`src/rtl/mult_div_unit.sv`:
```
// ---------------------------------------------------------------------------
// mult_div_unit
//
// Iterative multiply/divide unit with HI/LO result registers for the MIPS
// datapath. It executes MULT, MULTU, DIV and DIVU one bit per cycle over W
// cycles, then spends one extra cycle applying result signs. The result is
// written to HI/LO, and a one-cycle done pulse follows.
//
// Ports:
//   CLK       - clock, all state changes on the rising edge
//   reset     - synchronous, active-high reset
//   start     - operation request, only looked at while idle
//   op        - 00 MULT, 01 MULTU, 10 DIV, 11 DIVU
//   rs_data   - multiplicand / dividend (register file read port 1)
//   rt_data   - multiplier / divisor (register file read port 2)
//   hi_we     - MTHI write enable (dropped while busy)
//   lo_we     - MTLO write enable (dropped while busy)
//   hi_wdata  - MTHI data
//   lo_wdata  - MTLO data
//   busy      - operation in progress (RUN or FIX)
//   done      - one-cycle pulse, HI/LO already hold the new result
//   hi, lo    - HI/LO registers
//
// Build option:
//   MDU_DIV_EN - when defined, the divider datapath is built. When it is
//                undefined, divide ops still take the full latency and
//                pulse done, but they leave HI/LO untouched.
// ---------------------------------------------------------------------------
module mult_div_unit #(
  parameter int W = 32
) (
  input  logic         CLK,
  input  logic         reset,
  input  logic         start,
  input  logic [1:0]   op,
  input  logic [W-1:0] rs_data,
  input  logic [W-1:0] rt_data,
  input  logic         hi_we,
  input  logic         lo_we,
  input  logic [W-1:0] hi_wdata,
  input  logic [W-1:0] lo_wdata,
  output logic         busy,
  output logic         done,
  output logic [W-1:0] hi,
  output logic [W-1:0] lo
);

  localparam int CW = $clog2(W) + 1;
  localparam logic [CW-1:0] LAST_ITER = CW'(W - 1);

  typedef enum logic [1:0] {IDLE, RUN, FIX} state_t;

  state_t         r_state;
  state_t         w_nextState;
  logic [CW-1:0]  r_cnt;
  logic           r_isDiv;
  logic           r_negRes;
  logic [W-1:0]   r_opnd;
  logic [2*W-1:0] r_acc;
  logic [W-1:0]   r_hi;
  logic [W-1:0]   r_lo;
  logic           r_done;

  logic           w_accept;
  logic           w_rsNeg;
  logic           w_rtNeg;
  logic [W-1:0]   w_rsMag;
  logic [W-1:0]   w_rtMag;
  logic [W:0]     w_mulSum;
  logic [2*W-1:0] w_mulNext;
  logic [2*W-1:0] w_accNext;
  logic [2*W-1:0] w_prod;

`ifdef MDU_DIV_EN
  logic           r_negRem;
  logic           r_divZero;
  logic [W-1:0]   r_rs;
  logic [W:0]     w_divUpper;
  logic [W-1:0]   w_divDiff;
  logic [2*W-1:0] w_divNext;
  logic [W-1:0]   w_quot;
  logic [W-1:0]   w_rem;
`endif

  assign done = r_done;
  assign hi   = r_hi;
  assign lo   = r_lo;

  // Ops with op[0] clear are signed. Their operands go through the unit as
  // magnitudes, and the signs are put back in FIX.
  assign w_rsNeg = ~op[0] & rs_data[W-1];
  assign w_rtNeg = ~op[0] & rt_data[W-1];
  assign w_rsMag = w_rsNeg ? -rs_data : rs_data;
  assign w_rtMag = w_rtNeg ? -rt_data : rt_data;

  // Shift-add multiply. The multiplier sits in the low half of the
  // accumulator and is consumed LSB first, while partial sums enter at the top.
  assign w_mulSum  = {1'b0, r_acc[2*W-1:W]} + (r_acc[0] ? {1'b0, r_opnd} : '0);
  assign w_mulNext = {w_mulSum, r_acc[W-1:1]};

`ifdef MDU_DIV_EN
  // Restoring divide step. The upper half carries the partial remainder.
  // Quotient bits shift into the bottom as dividend bits leave the top.
  assign w_divUpper = r_acc[2*W-1:W-1];
  assign w_divDiff  = w_divUpper[W-1:0] - r_opnd;
  assign w_divNext  = (w_divUpper >= {1'b0, r_opnd})
                      ? {w_divDiff, r_acc[W-2:0], 1'b1}
                      : {w_divUpper[W-1:0], r_acc[W-2:0], 1'b0};
  assign w_quot     = r_negRes ? -r_acc[W-1:0] : r_acc[W-1:0];
  assign w_rem      = r_negRem ? -r_acc[2*W-1:W] : r_acc[2*W-1:W];
`endif

  assign w_prod = r_negRes ? -r_acc : r_acc;

  // Per-iteration accumulator update. In the multiply-only build, a divide
  // op just holds the accumulator while it runs out its latency.
  always_comb begin
    w_accNext = w_mulNext;
`ifdef MDU_DIV_EN
    if (r_isDiv) w_accNext = w_divNext;
`else
    if (r_isDiv) w_accNext = r_acc;
`endif
  end

  // State register.
  always_ff @(posedge CLK) begin
    if (reset) r_state <= IDLE;
    else       r_state <= w_nextState;
  end

  // Next-state logic. Busy covers both RUN and FIX.
  always_comb begin
    w_nextState = r_state;
    busy        = 1'b0;
    w_accept    = 1'b0;
    case (r_state)
      IDLE: begin
        if (start) begin
          w_accept    = 1'b1;
          w_nextState = RUN;
        end
      end
      RUN: begin
        busy = 1'b1;
        if (r_cnt == LAST_ITER) w_nextState = FIX;
      end
      FIX: begin
        busy        = 1'b1;
        w_nextState = IDLE;
      end
      default: w_nextState = IDLE;
    endcase
  end

  // Datapath. MTHI/MTLO writes and operand latching happen only in IDLE.
  // A write that lands together with an accepted start is later overwritten
  // by the result written in FIX.
  always_ff @(posedge CLK) begin
    if (reset) begin
      r_cnt     <= '0;
      r_isDiv   <= 1'b0;
      r_negRes  <= 1'b0;
      r_opnd    <= '0;
      r_acc     <= '0;
      r_hi      <= '0;
      r_lo      <= '0;
      r_done    <= 1'b0;
`ifdef MDU_DIV_EN
      r_negRem  <= 1'b0;
      r_divZero <= 1'b0;
      r_rs      <= '0;
`endif
    end else begin
      r_done <= 1'b0;
      case (r_state)
        IDLE: begin
          if (hi_we) r_hi <= hi_wdata;
          if (lo_we) r_lo <= lo_wdata;
          if (w_accept) begin
            r_cnt     <= '0;
            r_isDiv   <= op[1];
            r_negRes  <= w_rsNeg ^ w_rtNeg;
            r_opnd    <= op[1] ? w_rtMag : w_rsMag;
            r_acc     <= {{W{1'b0}}, (op[1] ? w_rsMag : w_rtMag)};
`ifdef MDU_DIV_EN
            r_negRem  <= w_rsNeg;
            r_divZero <= (rt_data == '0);
            r_rs      <= rs_data;
`endif
          end
        end
        RUN: begin
          r_acc <= w_accNext;
          r_cnt <= r_cnt + CW'(1);
        end
        FIX: begin
          r_done <= 1'b1;
          if (!r_isDiv) begin
            r_hi <= w_prod[2*W-1:W];
            r_lo <= w_prod[W-1:0];
          end
`ifdef MDU_DIV_EN
          else if (r_divZero) begin
            r_hi <= r_rs;
            r_lo <= '1;
          end else begin
            r_hi <= w_rem;
            r_lo <= w_quot;
          end
`endif
        end
        default: ;
      endcase
    end
  end

endmodule

```
`config.mk`:
```
export PLATFORM = asap7
export DESIGN_NAME = mult_div_unit
export DESIGN_NICKNAME = d
export VERILOG_FILES = /design/src/rtl/mult_div_unit.sv
export SDC_FILE = /design/constraint.sdc
export NUM_CORES = 1
export LEC_CHECK = 0
export BUFFER_PORTS_ARGS = -buffer_cell BUFx2_ASAP7_75t_R
export CAP_MARGIN = 20
export CORE_ASPECT_RATIO = 0.75
export CORE_MARGIN = 1.5
export CORE_UTILIZATION = 50
export CORNER = BC
export DETAILED_ROUTE_END_ITERATION = 12
export PLACE_DENSITY_LB_ADDON = 0.2
export SLEW_MARGIN = 10
export SYNTH_ARGS = -nofsm -noshare
export SYNTH_HDL_FRONTEND = slang
export SYNTH_SLANG_ARGS = --single-unit
```
`constraint.sdc`:
```
# times in ps, capacitances in fF
create_clock -name CLK -period 1008 [get_ports CLK]
set_clock_uncertainty 20 [all_clocks]
set_input_delay 201.6 -clock CLK [delete_from_list [all_inputs] [get_ports CLK]]
set_output_delay 201.6 -clock CLK [all_outputs]
set_load 0.5 [all_outputs]
```
## Word-level counts from Yosys, hierarchy flattened

Cells that the tools add are included.

- Register bits after elaboration: 171

- Equal/unequal tests: 10
- Reductions and logical operators: 10
- Mux-type cells: 24
- Bitwise gates (word level): 4
- Add/sub/neg operators: 5

Operators with widths:

| kind | number |
|---|---|
| 2-to-1 mux 32 bit | 9 |
| 2-to-1 mux 64 bit | 3 |
| one-hot mux 32 bit (2 select lines) | 2 |
| one-hot mux 64 bit (2 select lines) | 1 |
| negation 32 bit | 2 |
| negation 64 bit | 1 |
| adder 32 x 32 -> 33 bit | 1 |
| inequality test 2 bit, second input constant | 7 |
| one-hot mux 6 bit (2 select lines) | 1 |
| AND reduction 3 bit | 3 |
| adder 6 x 1 -> 6 bit, second input constant | 1 |
| equality test 6 x 5 -> 1 bit, second input constant | 1 |
| 2-to-1 mux 6 bit | 1 |
| AND reduction 2 bit | 3 |
| 2-to-1 mux 1 bit | 4 |
| 2-to-1 mux 2 bit | 2 |
| one-hot mux 2 bit (2 select lines) | 1 |
| nonzero test 2 bit | 2 |
| bitwise AND 1 bit | 2 |
| equality test 2 x 1 -> 1 bit, second input constant | 1 |
| equality test 2 bit, second input constant | 1 |
| logical NOT 2 bit | 1 |
| OR reduction 2 bit | 1 |
| NOT 1 bit | 1 |
| XOR 1 bit | 1 |

## Logic depth before layout (Yosys ltp)

Gate-level depths: netlist of run 1.

- Depth after elaboration: 6
- Mapped depth: 16
- Mapped depth without buffers: 12

## Least setup slack after synthesis of run 1

Ideal clock, no wire load.

- Path kind: in2reg
- Start: input rs_data[3]
- End: register r_acc[25]
- Buffers on the path: 1
- Slack: 539.4 ps
- Cell stages on the path: 10
- Arrival: 438.5 ps
- Data required time: 977.9 ps
- Setup time: 10.1 ps
- Path through: OR5x1 -> OR4x1 -> BUFx6f -> OR3x2 -> OA21x2 -> XOR2x2 -> OR2x2 -> OA211x2 -> OR3x1 -> OA211x2

- Longest elaborated chain between the ends: 5

RTL lines:

| element | line | source |
|---|---|---|
| start: declaration | 36 | `input logic [W-1:0] rs_data,` |
| negation 32 bit | 93 | `assign w_rsMag = w_rsNeg ? -rs_data : rs_data;` |
| 2-to-1 mux 32 bit | 93 |  |
| 2-to-1 mux 32 bit | 185 | `r_acc <= {{W{1'b0}}, (op[1] ? w_rsMag : w_rtMag)};` |
| 2-to-1 mux 64 bit | 180 | `if (w_accept) begin` |
| one-hot mux 64 bit (2 select lines) | 176 | `case (r_state)` |
| end signal: assignment | 185 |  |
| end signal: assignment | 194 | `r_acc <= w_accNext;` |
| end: declaration | 59 | `logic [2*W-1:0] r_acc;` |

Every way passes these cells. The select of a mux whose other input is x is not followed.
A chain may end at the register's enable or synchronous reset.

## Final worst setup path of run 1

- Start: register r_state[0]
- End: output busy

- Longest elaborated chain between the ends: 3
- Elaborated cells between the ends (all ways): 4
- Classes of those cells: eq/ne: 2; mux: 1; reduce/logical: 1

RTL lines:

| element | line | source |
|---|---|---|
| start: declaration | 53 | `state_t r_state;` |
| start signal: assignment | 129 | `else r_state <= w_nextState;` |
| equality test 2 bit / equality test 2 x 1 -> 1 bit (equally long branches) | 137 | `case (r_state)` |
| OR reduction 2 bit (no line) (*) | -- |  |
| 2-to-1 mux 1 bit (*) | 137 |  |
| end: declaration | 42 | `output logic busy,` |

Mark *: on every way between the ends. The rest lies on a longest branch, timed or not.

==> results.sh, run 1 <==
export IMPL_status="complete, no violations"
export IMPL_critPathKind="reg2out"
export IMPL_antenna_cells=0
export IMPL_postSynth_asyncResetShare_pct=0
export IMPL_synth_nets=1980
export IMPL_clk_insertion_delay_late_ps=63
export IMPL_route_detailed_wl_per_inst_microns=2.87
export IMPL_finalCriticalPeriod_ps=537
export IMPL_post_place_ws_ps=436
export IMPL_cts_htree_levels=4
export IMPL_synth_top_area_cell="DFFHQNx1"
export IMPL_period_share_pct=53.3
export IMPL_rr_worst_depth=10
export IMPL_regToRegSetupSlack_ps=513
export IMPL_cp_buffers_inverters=1
export IMPL_critPathMaxFanout=69
export IMPL_cts_sinks=171
export IMPL_initialDrtViolationCount=588
export IMPL_rsz0062_at_grt="false"
export IMPL_seq_power_share_pct=36.6
export IMPL_worst_slew_pin_slew_ps=293
export IMPL_syn_inst=1844
export IMPL_synth_seq_area_share_pct=22.6
export IMPL_m4_length_microns=769
export IMPL_m2Wirelength_microns=2500
export IMPL_ioPinCount=201
export IMPL_hp_start="r_cnt[5]"
export IMPL_max_freq_mhz=1860
export IMPL_finalHoldViolCount=0
export IMPL_dieHeight_microns=21.2
export IMPL_design_die_area_sq_um=578
export IMPL_syn2layout_area_growth_pct=7.09
export IMPL_p_leak_nw=158
export IMPL_yosysMostFrequentCell="DFFHQNx1"
export IMPL_ant_nets=0
export IMPL_whs_path_depth=1
export IMPL_pwr_share_clk_pct=36.9
export IMPL_dp_hpwl_microns=4470
export IMPL_vias=17900
export IMPL_fill_cells=2325
export IMPL_setup_violations=0
export IMPL_cp_top_family="simple AND/OR/NAND/NOR gates"
export IMPL_yosysWarnings=1
export IMPL_worstSetupEndpointType="output port"
export IMPL_slowest_stage="NAND2x2"
export IMPL_syn_area_sq_um=221
export IMPL_synth_common_cells="171 x DFFHQNx1, 170 x AO21x1, 158 x BUFx2, 137 x INVx1, 134 x XNOR2x2"
export IMPL_p_switching_w=0.000264
export IMPL_setup_slack_ps=471
export IMPL_hold_buffers=0
export IMPL_synth_seq_cells=171
export IMPL_worstPathRequired_ps=786
export IMPL_relSlewSlack_pct=8.33
export IMPL_max_vdd_ir_drop_mv=2.24
export IMPL_start_util_pct=51.1
export IMPL_total_power_w=0.000847
export IMPL_cts_repair_resized=0
export IMPL_grt_pass1_vias=15100
export IMPL_grt_start_max_net_pins=114
export IMPL_num_rows=66
export IMPL_final_util_pct=54.7
export IMPL_swShare_pct=31.1
export IMPL_drt_first_pass_iters=4
export IMPL_r2r_start="r_acc[0]"
export IMPL_path_cells="NAND2x2 > NAND2x1 > BUFx2"
export IMPL_gp_congestion=0.600
export IMPL_max_stage_delay_ps=98
export IMPL_cts_made_buffers=17
export IMPL_finalNetCount=2043
export IMPL_die_w_microns=27.3
export IMPL_hold_path_end="r_state[1]"
export IMPL_p_comb_share_pct=26.5
export IMPL_drv_cap=0
export IMPL_synthTopCellsByArea="DFFHQNx1 23%, XNOR2x2 9.7%, AO21x1 6.7%, BUFx2 5.2%, OA211x2 5.1%"
export IMPL_clock_path_buffers=2
export IMPL_setup_tns_ps=0
export IMPL_power_density_nw_per_um2=3590
export IMPL_grt_usage_pct=11.8
export IMPL_path_clk_slew_ps=16
export IMPL_drive_gt1_share_pct=41.6
export IMPL_critPathLaunchType="flip-flop"
export IMPL_p_int_w=0.000584
export IMPL_portBuffers=200
export IMPL_holdWs_ps=14.5
export IMPL_cts_tree="built"
export IMPL_slew_violations=0
export IMPL_ys_flop_type="DFFHQNx1"
export IMPL_drc=0
export IMPL_ys_types=43
export IMPL_viasPerCell=8.73
export IMPL_wl_m3_microns=2480
export IMPL_wirelength_microns=5890
export IMPL_r2r_end="r_acc[59]"
export IMPL_grt_ovfl_total=0
export IMPL_core_area_sq_um=432
export IMPL_hold_class="reg2reg"
export IMPL_cts_root_buf="BUFx8"
export IMPL_grt_pass1_wl_microns=8610
export IMPL_cts_setup_buffers=0
export IMPL_yosysTopAreaCellShare_pct=22.6
export IMPL_arrival_ps=316
export IMPL_avgSynthCellArea_sq_um=0.120
## area by class of cell
type / instances / area [sq um] / area share [%]
Sequential cell: 171 / 49.9 / 21.1
Multi-Input combinational cell: 1375 / 153 / 64.7
Clock buffer: 22 / 6.28 / 2.66
Inverter: 137 / 6.01 / 2.54
Tap cell: 132 / 3.85 / 1.63
Clock inverter: 10 / 2.17 / 0.919
Timing Repair Buffer: 205 / 15.1 / 6.40
## logic make-up after synthesis
kind of cell / count (synthesis) / synth area share, %
AO/OA/AOI/OAI: 554 / 29.1
XOR/XNOR: 175 / 12.7
flip-flops: 171 / 22.6
AND/OR/NAND/NOR: 625 / 26.2
adder cells (fa/ha/maj): 21 / 1.28
buffers and inverters: 298 / 8.11
## how the worst max path moves through the flow
stage	to	slack, ps	cells past startpoint	startpoint
detailed placement	r_acc[2]	436	7	op[1]
global placement	r_acc[3]	440	7	op[1]
floorplan	r_acc[25]	539	10	rs_data[3]
finish	busy	471	3	r_state[0]
CTS	busy	465	3	r_state[0]
global route	busy	450	3	r_state[0]
## sequential cells by signal (all words and copies together) (netlist names)
signal / flops
r_cnt: 6
r_acc: 64
hi: 32
r_negRes: 1
lo: 32
r_isDiv: 1
done: 1
r_state: 2
r_opnd: 32
## worst register-to-register path, stage delays in order, from the launching register on
cell and delay [ps]:
DFFHQNx2 41, BUFx6f 29, INVx1 177, AND5x1 55, OR3x1 30, AND2x2 23
AO221x1 29, AO21x1 21, AOI211x1 19, XOR2x2 25, OAI22x1 11
## metrics by stage
| step | cell area [sq um] | instances |
|---|---|---|
| detailed placement | 228 | 2020 |
| floorplan | 221 | 1844 |
| finish | 236 | 2052 |
| global placement | 228 | 2020 |
| global route | 236 | 2052 |
| CTS | 236 | 2052 |
## layout by cell type (no fill, tap or decap), types with 5 or more instances in the layout
cell / n
BUFx2: 201
AO21x1: 170
DFFHQNx1: 169
INVx1: 136
XNOR2x2: 134
NOR2x1: 100
OR3x1: 98
OA211x2: 96
AND2x2: 86
NAND2x1: 85
OA21x2: 83
AND3x1: 75
OR2x2: 55
AND4x1: 45
XOR2x2: 41
OAI21x1: 41
OR4x1: 36
AOI211x1: 36
AOI21x1: 32
OAI22x1: 24
AO32x1: 21
MAJx2: 20
OA222x2: 18
OR5x1: 17
BUFx16f: 16
AND5x1: 13
NOR3x1: 8
AO33x2: 6
AOI22x1: 6
AO221x1: 5
AO211x2: 5
## power groups by stage
| stage | logic, W | clock network, W | registers [W] |
|---|---|---|---|
| after floorplan | 0.000196 | 0 | 0.000299 |
| after global placement | 0.000220 | 0 | 0.000317 |
| after detailed placement | 0.000222 | 0 | 0.000317 |
| after CTS | 0.000222 | 0.000315 | 0.000310 |
| after global routing | 0.000232 | 0.000324 | 0.000311 |
| final | 0.000224 | 0.000313 | 0.000310 |
## routing by layer
| layer | track usage [%] | vias to the layer above | part of all wire, % |
|---|---|---|---|
| M7 | 0 | - | 0 |
| M6 | 0 | 0 | 0 |
| M5 | 2.28 | 0 | 2.4 |
| M4 | 4.12 | 139 | 13 |
| M3 | 19.9 | 1344 | 42 |
| M2 | 31.7 | 9744 | 42 |
| M1 | - | 6695 | - |
No activity file was read; power rests on OpenSTA's default activity.
==> inputs of run 2 (changes only) <==
==> constraint.sdc (replaced) <==
# times in ps, capacitances in fF
create_clock -name CLK -period 470 [get_ports CLK]
set_clock_uncertainty 20 [all_clocks]
set_input_delay 94 -clock CLK [delete_from_list [all_inputs] [get_ports CLK]]
set_output_delay 94 -clock CLK [all_outputs]
set_load 0.5 [all_outputs]
==> run 2 against run 1 <==
  * Register-to-register slack worse by 450 ps
  * Sequential cell count stayed put
  * Cell count increased by 0.34%
  * Worst setup slack lost 410 ps
  * Sequential share of layout area decreased by 0.065 points
  * First-iteration DRC count shrank 1.7%
  * Clock power rose by 120%
  * Power up 120%
  * Routed wire length is 0.78% higher
==> results.sh, run 2 (synthesis gave the netlist of run 1 again) <==
export IMPL_setup_slack_ps=64.5
export IMPL_final_cell_mix="201 x BUFx2, 170 x AO21x1, 169 x DFFHQNx1, 136 x INVx1, 134 x XNOR2x2"
export IMPL_num_rows=66
export IMPL_portBuffers=200
export IMPL_regToRegSetupSlack_ps=64
export IMPL_ant_nets=0
export IMPL_drc=0
export IMPL_vias=18100
export IMPL_worstSetupEndpointType="flip-flop"
export IMPL_antenna_cells=0
export IMPL_slew_violations=0
export IMPL_core_area_sq_um=432
export IMPL_critPathLaunchType="flip-flop"
export IMPL_hold_buffers=0
export IMPL_grt_ovfl_total=0
export IMPL_die_w_microns=27.3
export IMPL_finalCriticalPeriod_ps=406
export IMPL_cts_root_buf="BUFx8"
export IMPL_max_vdd_ir_drop_mv=4.21
export IMPL_route_detailed_wl_per_inst_microns=2.88
export IMPL_top_register="r_acc"
export IMPL_whs_path_depth=1
export IMPL_wl_m3_microns=2500
export IMPL_critPathKind="reg2reg"
export IMPL_cts_setup_buffers=0
export IMPL_dp_cells=2029
export IMPL_power_density_nw_per_um2=7700
export IMPL_finalHoldViolCount=0
export IMPL_drt_first_pass_iters=4
export IMPL_cp_depth=9
export IMPL_cts_tree="built"
export IMPL_setup_violations=0
export IMPL_seqCellArea_sq_um=49.9
export IMPL_fill_cells=2303
export IMPL_arrival_ps=432
export IMPL_max_freq_mhz=2470
export IMPL_p_comb_share_pct=26.5
export IMPL_total_power_w=0.00182
export IMPL_viasPerCell=8.80
export IMPL_rsz0062_at_grt="false"
export IMPL_drive_gt1_share_pct=41.8
export IMPL_multi_input_area_sq_um=153
export IMPL_finalNetCount=2052
export IMPL_cts_sinks=171
export IMPL_initialDrtViolationCount=578
export IMPL_dieHeight_microns=21.2
export IMPL_relSlewSlack_pct=35.9
export IMPL_final_common_cell="BUFx2"
export IMPL_largest_reg_flops=64
export IMPL_p_switching_w=0.000557
export IMPL_worst_slew_pin_slew_ps=205
export IMPL_cp_top_family="compound AO/OA/AOI/OAI gates"
export IMPL_pwr_share_clk_pct=37.1
export IMPL_cts_made_buffers=17
export IMPL_drv_cap=0
export IMPL_path_clk_slew_ps=13
export IMPL_gp_congestion=0.601
export IMPL_period_share_pct=86.3
export IMPL_start_util_pct=51.1
export IMPL_cts_htree_levels=4
export IMPL_p_int_w=0.00127
export IMPL_cts_repair_resized=0
export IMPL_critPathMaxFanout=96
export IMPL_hold_class="reg2reg"
export IMPL_holdWs_ps=17.3
export IMPL_worstPathRequired_ps=497
export IMPL_p_leak_nw=160
export IMPL_max_stage_delay_ps=70
export IMPL_layout_cells_non_filler=2059
export IMPL_grt_pass1_vias=15200
export IMPL_grt_pass1_wl_microns=8730
export IMPL_design_die_area_sq_um=578
export IMPL_wirelength_microns=5940
export IMPL_m2Wirelength_microns=2490
export IMPL_clk_insertion_delay_late_ps=66
export IMPL_grt_start_max_net_pins=97
export IMPL_ioPinCount=201
export IMPL_post_place_ws_ps=74.8
export IMPL_slowest_stage="DFFHQNx2"
export IMPL_grt_usage_pct=11.9
export IMPL_clock_path_buffers=2
export IMPL_dp_hpwl_microns=4580
export IMPL_rr_worst_depth=9
export IMPL_cp_buffers_inverters=1
export IMPL_swShare_pct=30.5
export IMPL_seq_power_share_pct=36.4
export IMPL_m4_length_microns=805
export IMPL_path_cells="BUFx24 > OR5x1 > AO33x2 > OR3x1 > OA211x2 > NOR2x1 > AO211x2 > XNOR2x2 > OAI22x1"
export IMPL_setup_tns_ps=0
export IMPL_syn2layout_area_growth_pct=7.42
export IMPL_status="complete, no violations"
run 2: layer usage:
metal | GRT usage (%) | share of wire [%] | up-vias
M7 | 0 | 0 | -
M6 | 0 | 0 | 0
M5 | 2.38 | 2.5 | 0
M4 | 3.98 | 14 | 157
M3 | 20.2 | 42 | 1457
M2 | 32.1 | 42 | 9785
M1 | - | - | 6711
run 2: worst reg2reg max path, stage by stage, from the launching register on:
cell and delay, ps:
DFFHQNx2 70, BUFx24 40, OR5x1 112, AO33x2 34, OR3x1 21, OA211x2 31
NOR2x1 9, AO211x2 19, XNOR2x2 25, OAI22x1 10
run 2: final timing paths:
kind	from	to
min	r_cnt[5]	r_state[1]
max reg2reg	r_acc[0]	r_acc[56]
min reg2reg	r_cnt[5]	r_state[1]
max	r_acc[0]	r_acc[56]
run 2: layout make-up:
cell class | instances | area share [%]
Multi-Input combinational cell | 1375 | 64.5
Sequential cell | 171 | 21.0
Timing Repair Buffer | 214 | 6.89
Clock buffer | 21 | 2.74
Inverter | 137 | 2.53
Tap cell | 132 | 1.62
Clock inverter | 9 | 0.633
run 2: power groups by stage:
stage | clock [W] | combinational (W) | sequential [W]
after CTS | 0.000677 | 0.000480 | 0.000663
final | 0.000677 | 0.000483 | 0.000664
after floorplan | 0 | 0.000420 | 0.000642
after detailed placement | 0 | 0.000479 | 0.000679
after global placement | 0 | 0.000476 | 0.000678
after global routing | 0.000696 | 0.000501 | 0.000667
run 2: stage by stage:
stage / area [sq um] / utilization (%)
final: 237 / 54.9
after global routing: 237 / 54.9
after CTS: 237 / 54.9
after detailed placement: 229 / 53.0
after global placement: 229 / 53.0
after floorplan: 221 / -
==> inputs of run 3 (changes only) <==
--- a/config.mk
+++ b/config.mk
@@ -7,12 +7,15 @@
 export LEC_CHECK = 0
 export BUFFER_PORTS_ARGS = -buffer_cell BUFx2_ASAP7_75t_R
 export CAP_MARGIN = 20
+export CELL_PAD_IN_SITES_DETAIL_PLACEMENT = 0
+export CELL_PAD_IN_SITES_GLOBAL_PLACEMENT = 2
 export CORE_ASPECT_RATIO = 0.75
 export CORE_MARGIN = 1.5
-export CORE_UTILIZATION = 50
+export CORE_UTILIZATION = 39
 export CORNER = BC
 export DETAILED_ROUTE_END_ITERATION = 12
 export PLACE_DENSITY_LB_ADDON = 0.2
+export REMOVE_ABC_BUFFERS = 1
 export SLEW_MARGIN = 10
 export SYNTH_ARGS = -nofsm -noshare
 export SYNTH_HDL_FRONTEND = slang
==> constraint.sdc (replaced) <==
# times in ps, capacitances in fF
create_clock -name CLK -period 390 [get_ports CLK]
set_clock_uncertainty 20 [all_clocks]
set_input_delay 78 -clock CLK [delete_from_list [all_inputs] [get_ports CLK]]
set_output_delay 78 -clock CLK [all_outputs]
set_load 0.5 [all_outputs]
==> run 3 against run 2 <==
  * The run now ends with setup timing unresolved
  * Utilization is 12 points lower
  * Register-to-register slack worse by 67 ps
  * Die area is 24% higher
  * Via count is 0.66% lower
  * Critical endpoint is now r_acc[58]
  * Largest power group is now sequential cells
==> results.sh, run 3 (synthesis gave the netlist of run 1 again) <==
export IMPL_regToRegSetupSlack_ps=-3
export IMPL_portBuffers=200
export IMPL_drt_first_pass_iters=4
export IMPL_syn2layout_area_growth_pct=9.10
export IMPL_wl_m3_microns=2680
export IMPL_holdWs_ps=20.4
export IMPL_cp_common_cell="OAI22x1"
export IMPL_cts_root_buf="BUFx8"
export IMPL_r2r_start="r_acc[0]"
export IMPL_wirelength_microns=6590
export IMPL_cts_repair_resized=0
export IMPL_cts_tree="built"
export IMPL_setup_tns_ps=-2.61
export IMPL_rr_worst_depth=9
export IMPL_grt_pass1_wl_microns=9550
export IMPL_finalHoldViolCount=0
export IMPL_vias=18000
export IMPL_startpoint="r_acc[0]"
export IMPL_clk_insertion_delay_late_ps=64
export IMPL_critPathKind="reg2reg"
export IMPL_final_util_pct=43.3
export IMPL_ant_nets=0
export IMPL_design_die_area_sq_um=719
export IMPL_max_stage_delay_ps=56
export IMPL_num_rows=75
export IMPL_final_cell_mix="202 x BUFx2, 170 x AO21x1, 169 x DFFHQNx1, 136 x INVx1, 134 x XNOR2x2"
export IMPL_cp_depth=9
export IMPL_final_common_cell="BUFx2"
export IMPL_die_w_microns=30.5
export IMPL_cts_htree_levels=4
export IMPL_power_density_nw_per_um2=8960
export IMPL_critPathLaunchType="flip-flop"
export IMPL_slew_violations=0
export IMPL_grt_ovfl_total=0
export IMPL_cp_top_family="compound AO/OA/AOI/OAI gates"
export IMPL_cts_setup_buffers=0
export IMPL_ioPinCount=201
export IMPL_setup_violations=1
export IMPL_start_util_pct=39.7
export IMPL_core_area_sq_um=555
export IMPL_final_cell_area_sq_um=241
export IMPL_grt_usage_pct=10.8
export IMPL_rsz0062_at_grt="false"
export IMPL_cp_buffers_inverters=1
export IMPL_fill_cells=2900
export IMPL_worstSetupEndpointType="flip-flop"
export IMPL_worstPathRequired_ps=417
export IMPL_path_clk_slew_ps=11
export IMPL_m4_length_microns=652
export IMPL_critPathMaxFanout=82
export IMPL_slowest_stage="DFFHQNx2"
export IMPL_grt_start_max_net_pins=83
export IMPL_cts_sinks=171
export IMPL_antenna_cells=0
export IMPL_max_freq_mhz=2550
export IMPL_cts_made_buffers=17
export IMPL_initialDrtViolationCount=404
export IMPL_drc=0
export IMPL_gp_congestion=0.590
export IMPL_dpl_cell_area_sq_um=234
export IMPL_route_detailed_wl_per_inst_microns=3.06
export IMPL_max_vdd_ir_drop_mv=5.36
export IMPL_finalNetCount=2086
export IMPL_hold_buffers=0
export IMPL_dp_hpwl_microns=5260
export IMPL_post_place_ws_ps=22.8
export IMPL_grt_pass1_vias=15700
export IMPL_dieHeight_microns=23.6
export IMPL_status="complete, but fails checks"
export IMPL_worst_slew_pin_slew_ps=205
export IMPL_hold_class="reg2reg"
export IMPL_viasPerCell=8.36
export IMPL_drive_gt1_share_pct=42.9
export IMPL_m2Wirelength_microns=3080
export IMPL_cp_endpoint="r_acc[58]"
export IMPL_top_register="r_acc"
export IMPL_path_cells="BUFx24 > OR4x1 > AO33x2 > OR3x1 > OA211x2 > OA21x2 > OAI22x1 > XNOR2x2 > OAI22x1"
export IMPL_largest_reg_flops=64
export IMPL_p_leak_nw=163
export IMPL_arrival_ps=420
export IMPL_clock_path_buffers=2
export IMPL_finalCriticalPeriod_ps=393
export IMPL_violations="setup timing"
export IMPL_r2r_end="r_acc[58]"
export IMPL_period_share_pct=101
export IMPL_setup_slack_ps=-2.61
export IMPL_relSlewSlack_pct=35.8
export IMPL_drv_cap=0
[run 3: changes by cell type in the layout (fill, tap and decap cells not counted), moves of 2 or more]
cell,change
BUFx3,+30
BUFx4f,+4
BUFx6f,+4
CKINVDCx5p33,-3
BUFx24,-2
INVx5,+2
[run 3: cell type report]
type                       count  area (sq um)  share of cell area [%]
multi-input combinational   1375           153                    63.5
sequential                   171          49.9                    20.7
timing repair buffer         248          19.5                    8.11
clock buffer                  24          6.15                    2.56
inverter                     137          6.01                    2.49
tap                          188          5.48                    2.28
clock inverter                 8         0.700                   0.291
[run 3: worst min-delay path by stage]
stage | startpoint | end | depth (start not counted)
floorplan | hi[15] | hi[15] | 1
global placement | lo[22] | lo[22] | 1
detailed placement | hi[9] | hi[9] | 1
CTS | hi_wdata[22] | hi[22] | 4
global route | hi_wdata[22] | hi[22] | 4
finish | lo[22] | lo[22] | 1
[run 3: power breakdown]
group | total, W | switching, W | internal [W]
combinational | 0.000602 | 0.000290 | 0.000312
sequential | 0.000795 | 0.0000729 | 0.000722
clock | 0.000761 | 0.000307 | 0.000454
total | 0.00216 | 0.000670 | 0.00149
[run 3: per-layer routing]
layer	vias up	GRT usage, %	share of wire [%]
M1	6781	-	-
M2	9969	29.1	47
M3	1081	17.8	41
M4	159	3.81	9.9
M5	0	2.44	2.6
M6	0	0	0
M7	-	0	0
[run 3: metrics by stage]
| step | power (W) | instances |
|---|---|---|
| after floorplan | 0.00125 | 1683 |
| after global placement | 0.00141 | 2119 |
| after detailed placement | 0.00141 | 2119 |
| after CTS | 0.00216 | 2151 |
| after global routing | 0.00221 | 2151 |
| final | 0.00216 | 2151 |
